--- src/rtl/bootrom_axi_responder.sv ---
// bootrom_axi_responder: AXI4 read-only responder for the boot ROM executable
// region. Reads are served from a synchronous single-port ROM macro at one
// beat per two cycles. All writes are drained and answered with SLVERR.
// Configuration macro: BOOTROM_WRAP_BURST_EN. When it is defined, WRAP bursts
// are served. When it is not defined, every WRAP burst is answered with SLVERR
// beats and no ROM access is made.
//
// Handshake rule for every channel: a transfer happens on the rising clock
// edge where valid and ready are both high. Once this block raises a valid, it
// holds that valid and every payload bit stable until that edge.
module bootrom_axi_responder #(
  parameter int          AxiIdWidth   = 4,
  parameter int          AxiAddrWidth = 64,
  parameter int          AxiDataWidth = 64,
  parameter logic [63:0] RomBase      = 64'h1_0000,
  parameter logic [63:0] RomByteSize  = 64'h1_0000,
  parameter int          RomAddrWidth = $clog2(RomByteSize / 8)
) (
  input  logic                    clk_i,
  input  logic                    rst_ni,
  // read address channel
  input  logic                    ar_valid_i,
  output logic                    ar_ready_o,
  input  logic [AxiIdWidth-1:0]   ar_id_i,
  input  logic [AxiAddrWidth-1:0] ar_addr_i,
  input  logic [7:0]              ar_len_i,
  input  logic [2:0]              ar_size_i,
  input  logic [1:0]              ar_burst_i,
  // read data channel
  output logic                    r_valid_o,
  input  logic                    r_ready_i,
  output logic [AxiIdWidth-1:0]   r_id_o,
  output logic [63:0]             r_data_o,
  output logic [1:0]              r_resp_o,
  output logic                    r_last_o,
  // write channels
  input  logic                    aw_valid_i,
  output logic                    aw_ready_o,
  input  logic [AxiIdWidth-1:0]   aw_id_i,
  input  logic                    w_valid_i,
  output logic                    w_ready_o,
  input  logic                    w_last_i,
  output logic                    b_valid_o,
  input  logic                    b_ready_i,
  output logic [AxiIdWidth-1:0]   b_id_o,
  output logic [1:0]              b_resp_o,
  // ROM macro
  output logic                    rom_req_o,
  output logic [RomAddrWidth-1:0] rom_addr_o,
  input  logic [63:0]             rom_rdata_i
);

  if (AxiDataWidth != 64) begin : g_bad_data_width
    $error("bootrom_axi_responder: only AxiDataWidth = 64 is supported");
  end
  if ((RomByteSize < 64'd8) || ((RomByteSize & (RomByteSize - 64'd1)) != 64'd0)) begin : g_bad_rom_size
    $error("bootrom_axi_responder: RomByteSize must be a power of two of at least 8");
  end

  localparam logic [AxiAddrWidth-1:0] Base       = AxiAddrWidth'(RomBase);
  localparam logic [AxiAddrWidth-1:0] Size       = AxiAddrWidth'(RomByteSize);
  localparam logic [1:0]              RespOkay   = 2'd0;
  localparam logic [1:0]              RespSlverr = 2'd2;
  localparam logic [1:0]              BurstFixed = 2'd0;
  localparam logic [1:0]              BurstWrap  = 2'd2;

  typedef enum logic [1:0] {R_IDLE, R_FETCH, R_DATA} r_state_e;
  typedef enum logic [1:0] {W_IDLE, W_DATA, W_RESP} w_state_e;

  r_state_e                r_state;
  w_state_e                w_state;
  logic [AxiAddrWidth-1:0] addr_q;
  logic [7:0]              len_q;
  logic [7:0]              beat_q;
  logic [2:0]              size_q;
  logic [1:0]              burst_q;
  logic                    burst_err_q;  // whole burst rejected at AR time
  logic                    beat_err_q;   // current beat carries SLVERR and zero data

  logic [AxiAddrWidth-1:0] ar_off;
  logic                    ar_err;
  logic [AxiAddrWidth-1:0] step;
  logic [AxiAddrWidth-1:0] incr_addr;
  logic [AxiAddrWidth-1:0] wrap_mask;
  logic [AxiAddrWidth-1:0] next_addr;
  logic [AxiAddrWidth-1:0] next_off;
  logic                    next_out;

  // Classify an incoming read burst as a whole-burst error.
  always_comb begin
    ar_off = ar_addr_i - Base;
    ar_err = (ar_off >= Size) || (ar_size_i > 3'd3);
    if (ar_burst_i == BurstWrap) begin
`ifdef BOOTROM_WRAP_BURST_EN
      if (!((ar_len_i == 8'd1) || (ar_len_i == 8'd3) ||
            (ar_len_i == 8'd7) || (ar_len_i == 8'd15))) begin
        ar_err = 1'b1;
      end
`else
      ar_err = 1'b1;
`endif
    end
  end

  // Next beat address. A WRAP burst stays inside an aligned window of
  // (len+1) << size bytes. An INCR burst realigns to the transfer size.
  always_comb begin
    step      = AxiAddrWidth'(1) << size_q;
    incr_addr = (addr_q & ~(step - 1'b1)) + step;
    wrap_mask = ((AxiAddrWidth'(len_q) + 1'b1) << size_q) - 1'b1;
    case (burst_q)
      BurstFixed: next_addr = addr_q;
      BurstWrap:  next_addr = (addr_q & ~wrap_mask) | (incr_addr & wrap_mask);
      default:    next_addr = incr_addr;
    endcase
    next_off = next_addr - Base;
    next_out = (next_off >= Size);
  end

  assign ar_ready_o = (r_state == R_IDLE);
  // ROM data is held until the next request, so it can be passed straight
  // through. It stays stable while the beat is stalled.
  assign r_data_o   = ((r_state == R_DATA) && !beat_err_q) ? rom_rdata_i : '0;

  // Read FSM: accept AR, then alternate a ROM fetch cycle and a data beat.
  // Error beats are presented back to back without touching the ROM.
  always_ff @(posedge clk_i or negedge rst_ni) begin
    if (!rst_ni) begin
      r_state     <= R_IDLE;
      addr_q      <= '0;
      len_q       <= '0;
      beat_q      <= '0;
      size_q      <= '0;
      burst_q     <= '0;
      burst_err_q <= 1'b0;
      beat_err_q  <= 1'b0;
      r_valid_o   <= 1'b0;
      r_id_o      <= '0;
      r_resp_o    <= RespOkay;
      r_last_o    <= 1'b0;
      rom_req_o   <= 1'b0;
      rom_addr_o  <= '0;
    end else begin
      case (r_state)
        R_IDLE: begin
          if (ar_valid_i && ar_ready_o) begin
            r_id_o      <= ar_id_i;
            addr_q      <= ar_addr_i;
            len_q       <= ar_len_i;
            size_q      <= ar_size_i;
            burst_q     <= ar_burst_i;
            beat_q      <= 8'd0;
            burst_err_q <= ar_err;
            if (ar_err) begin
              r_state    <= R_DATA;
              r_valid_o  <= 1'b1;
              r_resp_o   <= RespSlverr;
              r_last_o   <= (ar_len_i == 8'd0);
              beat_err_q <= 1'b1;
            end else begin
              r_state    <= R_FETCH;
              rom_req_o  <= 1'b1;
              rom_addr_o <= ar_off[RomAddrWidth+2:3];
            end
          end
        end
        R_FETCH: begin
          r_state    <= R_DATA;
          rom_req_o  <= 1'b0;
          r_valid_o  <= 1'b1;
          r_resp_o   <= RespOkay;
          r_last_o   <= (beat_q == len_q);
          beat_err_q <= 1'b0;
        end
        R_DATA: begin
          if (r_ready_i) begin
            if (r_last_o) begin
              r_state    <= R_IDLE;
              r_valid_o  <= 1'b0;
              r_last_o   <= 1'b0;
              r_resp_o   <= RespOkay;
              beat_err_q <= 1'b0;
            end else begin
              beat_q   <= beat_q + 8'd1;
              addr_q   <= next_addr;
              r_last_o <= (beat_q + 8'd1 == len_q);
              if (burst_err_q || next_out) begin
                r_resp_o   <= RespSlverr;
                beat_err_q <= 1'b1;
              end else begin
                r_state    <= R_FETCH;
                r_valid_o  <= 1'b0;
                rom_req_o  <= 1'b1;
                rom_addr_o <= next_off[RomAddrWidth+2:3];
              end
            end
          end
        end
        default: r_state <= R_IDLE;
      endcase
    end
  end

  assign aw_ready_o = (w_state == W_IDLE);
  assign w_ready_o  = (w_state == W_DATA);
  assign b_valid_o  = (w_state == W_RESP);
  assign b_resp_o   = b_valid_o ? RespSlverr : RespOkay;

  // Write FSM: take AW, drain W beats up to the last one, answer SLVERR.
  always_ff @(posedge clk_i or negedge rst_ni) begin
    if (!rst_ni) begin
      w_state <= W_IDLE;
      b_id_o  <= '0;
    end else begin
      case (w_state)
        W_IDLE: begin
          if (aw_valid_i) begin
            b_id_o  <= aw_id_i;
            w_state <= W_DATA;
          end
        end
        W_DATA: begin
          if (w_valid_i && w_last_i) w_state <= W_RESP;
        end
        W_RESP: begin
          if (b_ready_i) w_state <= W_IDLE;
        end
        default: w_state <= W_IDLE;
      endcase
    end
  end

endmodule

--- config.mk ---
export PLATFORM = asap7
export DESIGN_NAME = bootrom_axi_responder
export DESIGN_NICKNAME = d
export VERILOG_FILES = /design/src/rtl/bootrom_axi_responder.sv
export SDC_FILE = /design/constraint.sdc
export NUM_CORES = 1
export LEC_CHECK = 0
export BUFFER_PORTS_ARGS = -buffer_cell BUFx2_ASAP7_75t_R
export CAP_MARGIN = 20
export CELL_PAD_IN_SITES_DETAIL_PLACEMENT = 0
export CELL_PAD_IN_SITES_GLOBAL_PLACEMENT = 1
export CORE_ASPECT_RATIO = 0.75
export CORE_MARGIN = 1.5
export CORE_UTILIZATION = 30
export CORNER = TC
export DETAILED_ROUTE_END_ITERATION = 10
export HOLD_SLACK_MARGIN = 10.0
export PLACE_DENSITY_LB_ADDON = 0.05
export SYNTH_ARGS = -nofsm -noshare
export SYNTH_HDL_FRONTEND = slang
export SYNTH_SLANG_ARGS = --single-unit
--- constraint.sdc ---
# times in ps, capacitances in fF
create_clock -name clk_i -period 1465 [get_ports clk_i]
set_input_delay 219.75 -clock clk_i [delete_from_list [all_inputs] [get_ports clk_i]]
set_output_delay 219.75 -clock clk_i [all_outputs]
set_load 2 [all_outputs]
Yosys cells after proc, flatten, opt, wreduce, memory -nomap -nowiden. Index checks and enable logic that the tools add are counted.

Flip-flop bits (word level): 117. Latch bits: 0. Bits in writable memories: 0. Memory bits (read-only): 0. Bits of input ports: 157. Memories kept: 0.

Add/sub/neg operators: 7. $mul: 0. Div/mod/pow operators: 0. $lt $le $gt $ge: 3. Eq/ne operators: 19. Shifts and indexed selects: 2. Mux-type cells: 55. Bitwise operators: 6. Reductions and logical operators: 22.

Operators by type and width (number): $mux 64 (4); $pmux 64 s2 (2); $and 64x64->64 (3); $ge 64x17->1 const B (2); $not 64->64 (2); $sub 64x1->64 const B (2); $sub 64x17->64 const B (2); $mux 13 (5); $add 64x64->64 (1); $or 64x64->64 (1); $shl 1x3->64 const A (1); $shl 9x3->64 (1); $mux 2 (14); $pmux 13 s2 (1); $mux 8 (3); $mux 1 (18); $pmux 2 s3 (3); $eq 8x8->1 (2); $pmux 8 s2 (1); $pmux 1 s3 (4); $reduce_and 6->1 (2); $ne 2x2->1 const B (5); $reduce_and 5->1 (2); $add 8x1->9 const B (1); other kinds (17) (32).

Logic depth before layout (Yosys ltp).
Depth in word-level cells: 15. Gate-level depth with buffers: 22. Mapped depth without buffers: 15.

Least setup slack after synthesis. OpenSTA, ideal clock, no wires.

Kind: input-to-reg. Start: in ar_addr_i[17]. End: reg rom_addr_o[10]. Setup time: 26.9 ps. Data arrival time: 783.6 ps. Required time: 1438.1 ps. Slack: 654.5 ps. Stages on the path: 15. Buffers on the path: 0. Cell sequence: OR5x1 > OR5x1 > OR5x1 > OR3x1 > OR3x1 > OR3x1 > OR3x1 > XNOR2x2 > OR4x1 > OR5x1 > OA21x2 > OR2x2 > OA31x2 > OR3x1 > OAI21x1.

Cells in the longest elaborated chain, start to end: 6.

RTL lines: start, declared (RTL line 25) `input logic [AxiAddrWidth-1:0] ar_addr_i,`; $sub 64x17->64 (RTL line 91) `ar_off = ar_addr_i - Base;`; $ge 64x17->1 (RTL line 92) `ar_err = (ar_off >= Size) || (ar_size_i > 3'd3);`; $logic_or 1x1->1 (RTL line 92); $mux 1 (RTL line 93) `if (ar_burst_i == BurstWrap) begin`; $ne 2x2->1 (no line); $reduce_and 6->1 (no line); end signal, assigned (RTL line 163) `rom_addr_o <= ar_off[RomAddrWidth+2:3];`; end signal, assigned (RTL line 194) `rom_addr_o <= next_off[RomAddrWidth+2:3];`; end, declared (RTL line 49) `output logic [RomAddrWidth-1:0] rom_addr_o,`.

Every way passes these cells. A chain may end at the register's enable or synchronous reset.

Worst setup path after layout.
Start: reg size_q[2]. End: reg rom_addr_o[4].

Cells in the longest elaborated chain, start to end: 13. Elaborated cells between the ends (all ways): 21.

RTL lines: start, declared (RTL line 75) `logic [2:0] size_q;`; start signal, assigned (RTL line 150) `size_q <= ar_size_i;`; $shl 1x3->64 (RTL line 108) `step = AxiAddrWidth'(1) << size_q;`; $sub 64x1->64 (RTL line 109) `incr_addr = (addr_q & ~(step - 1'b1)) + step;`; $not 64->64 (RTL line 109); $and 64x64->64 (RTL line 109); $add 64x64->64 (RTL line 109); $and 64x64->64 (RTL line 113) `BurstWrap: next_addr = (addr_q & ~wrap_mask) | (incr_addr & wrap_mask);`; $or 64x64->64 (RTL line 113); $pmux 64 s2 (*) (RTL line 111) `case (burst_q)`; $sub 64x17->64 (*) (RTL line 116) `next_off = next_addr - Base;`; $ge 64x17->1 or $mux 13 (tied branches) (RTL line 117, 187); $logic_or 1x1->1 or $mux 13 (tied branches) (RTL line 187, 177); $ne 2x2->1 (no line) or $mux 13 (tied branches); $reduce_and 6->1 (no line) or $pmux 13 s2 (tied branches).

Mark *: on every way between the ends. The rest lies on a longest branch, timed or not. The select of a mux whose other input is x is not followed.

==> flow_summary.ini <==
[outcome]
status = completed

[setup_path]
cp-startpoint = size_q[2]
worstSetupEndpointType = flop
cp.required_ps = 1525
worstPathMaxFanout = 36
r2r-start = size_q[2]
crit_type = reg -> reg
arrival_ps = 938
critPathLaunchType = flop

[routing]
wl_per_cell_um = 3.21
drtIter0Drc = 467
routed_wl_mm = 6.26
dr.pass1.iters = 4
wirelength_m2_mm = 3.04
wl_m3_mm = 2.45
vias = 16123
vias_per_cell = 8.27
remaining_drc_errors = 0
antenna_left = 0
wl_m4_um = 626

[timing]
tightest_slew_ps = 269
worst_clock_skew_ps = 14.0
relSlewSlack_pct = 15.9
whs_ps = 56.0
finalCriticalPeriod_ps = 879
period_share_pct = 60.0
setup_ws_ps = 586
slew_violations = 0
tns_ps = 0
setup_viol = 0
hold_viol = 0
rsz0062_at_grt = false
clock.fmax_mhz = 1140

[worst_hold_path]
hp-start = rom_addr_o[11]
hp-class = reg -> reg

[yosys]
ys_top_cells_by_count = 145 x AO21x1, 142 x INVx1, 115 x DFFASRHQNx1, 101 x AND3x1, 100 x BUFx2
async_reset_ff_share_pct = 100
synth_xor_area_share_pct = 6.17
synth_simple_gate_area_share_pct = 30.6
synth_cell_types = 44
synth_warnings = 1
synthesis.area_um2 = 177
synth_top_area_share_pct = 24.6
yosys.area_share.adder_pct = 0
synth_ff_type = DFFASRHQNx1
synth.most_common_cell = AO21x1
synth_comb_area_leader = simple AND/OR/NAND/NOR gates
syn_area_per_cell_um2 = 0.122
ys_ff_latch = 115
synth_compound_area_share_pct = 30.4
ys_seq_area_share_pct = 24.6
synth_area_leaders = DFFASRHQNx1 25%, AO21x1 7.2%, XNOR2x2 5.2%
yosys.area.top_type = DFFASRHQNx1
netlist_instances = 1454

[pwr]
irDropWorstVdd_uv = 1300
finalPower_mw = 1.00
powerDensity_nw_per_um2 = 4870
power_leakage_nw = 148

[layout]
multiInputGateArea_um2 = 119
fin_util_pct = 35.4
n_antenna_cell = 0
fin_area_um2 = 206
drive_above_1_share_pct = 33.8
area.growth.synth_to_final_pct = 16.5
final_cells = 1950
fillers = 3112
regArea_um2 = 43.6
layout.nets = 1901

[clocking]
cts_buffer_depth = 2
cts_tree = done
clk_latency_ps = 89
clockRootBuffer = BUFx8
post-cts-setup-buffers = 0
tritoncts_num_sinks = 115
numCtsBuffers = 17
clk_pin_slew_ps = 13
cts_resized = 0
hold_buffers = 0
htree_levels = 4

[placement]
dp_hpwl_mm = 4.89
dpl_cell_area_um2 = 199
dp.cells = 1918
gp_congestion = 0.607
place_ws_ps = 567
portBuffers = 250

[grt]
track_usage_pct = 9.76
grt_pass1_vias = 13407
grt_max_degree = 89
gr-total-overflow = 0
grt_first_pass_wirelength_mm = 8.87

[die]
fp.dieArea_um2 = 746
num_rows = 77
io_pins = 253
dieWidth_um = 31.0
die_height_um = 24.0
core_um2 = 583
start_util_pct = 30.4

[job]
drv_cap = 0
## critical path: stages (launching register included)
cell         delay, ps
DFFASRHQNx1         53
BUFx3               57
INVx1               65
OR5x1               57
NOR2x1              21
OA211x2             42
AO21x1              90
AO211x2             63
AO21x1              41
NOR3x1              58
AND4x1              64
XNOR2x2             41
AND5x1              36
AND4x1              42
AO31x2              39
AND2x4              39
OA21x2              28
## registers in the layout, indices dropped and copies added (netlist names), 2 cells and up
signal,count
addr_q,64
b_id_o,4
beat_q,8
burst_q,2
len_q,8
r_id_o,4
r_state,2
rom_addr_o,13
size_q,3
w_state,2
## per-layer routing
metal | vias up | share of wire [%] | global-route usage [%]
M7 | - | 0 | 0
M6 | 0 | 0 | 0
M5 | 0 | 2.3 | 2.12
M4 | 128 | 10 | 3.34
M3 | 991 | 39 | 15.5
M2 | 9283 | 49 | 27.3
M1 | 5721 | - | -
## cells in the final DEF, fill, tap and decap left out, types with 12 or more instances in the layout
| master | instances |
|---|---|
| BUFx2 | 249 |
| AO21x1 | 145 |
| INVx1 | 142 |
| DFFASRHQNx1 | 115 |
| TIEHIx1 | 115 |
| AND3x1 | 101 |
| NAND2x1 | 83 |
| OR3x1 | 78 |
| NOR2x1 | 68 |
| OA21x2 | 68 |
| XNOR2x2 | 57 |
| OR4x1 | 56 |
| OAI21x1 | 56 |
| AND2x2 | 54 |
| OR2x2 | 37 |
| OR5x1 | 32 |
| AOI21x1 | 28 |
| AO221x1 | 26 |
| OA211x2 | 24 |
| AND4x1 | 22 |
| AOI22x1 | 17 |
| AO22x1 | 16 |
| BUFx16f | 16 |
| NOR3x1 | 14 |
| OA31x2 | 13 |
| AO31x2 | 13 |
| BUFx3 | 13 |
| AND5x1 | 12 |
## final timing paths
| path | endpoint | slack (ps) | cells after the start |
|---|---|---|---|
| max | rom_addr_o[4] | 586 | 16 |
| min | rom_addr_o[11] | 56 | 1 |
| max reg2reg | rom_addr_o[4] | 586 | 16 |
| min reg2reg | rom_addr_o[11] | 56 | 1 |
| max in group asynchronous | addr_q[60] | 1162 | 2 |
| min in group asynchronous | rom_addr_o[10] | 148 | 1 |
## layout make-up
cell class	instances	area share, %
sequential	115	21.2
multi-input combinational	1087	57.7
timing repair buffer	264	9.50
inverter	142	3.01
clock buffer	19	2.75
tie	117	2.48
clock inverter	13	0.701
tap	193	2.73
## kinds of logic (layout without fill, tap and decap cells)
kind of cell           after synthesis  after routing
AO/OA/AOI/OAI                      449            449
XOR/XNOR                            68             68
buffers and inverters              250            438
flip-flops                         115            115
other                                2            117
AND/OR/NAND/NOR                    570            570
## where the power goes
part           switching, mW  total, mW  internal, mW
registers             0.0732      0.232         0.159
clock network         0.0547      0.141        0.0864
logic                  0.347      0.630         0.283
Power figures use the tool's default switching activity.
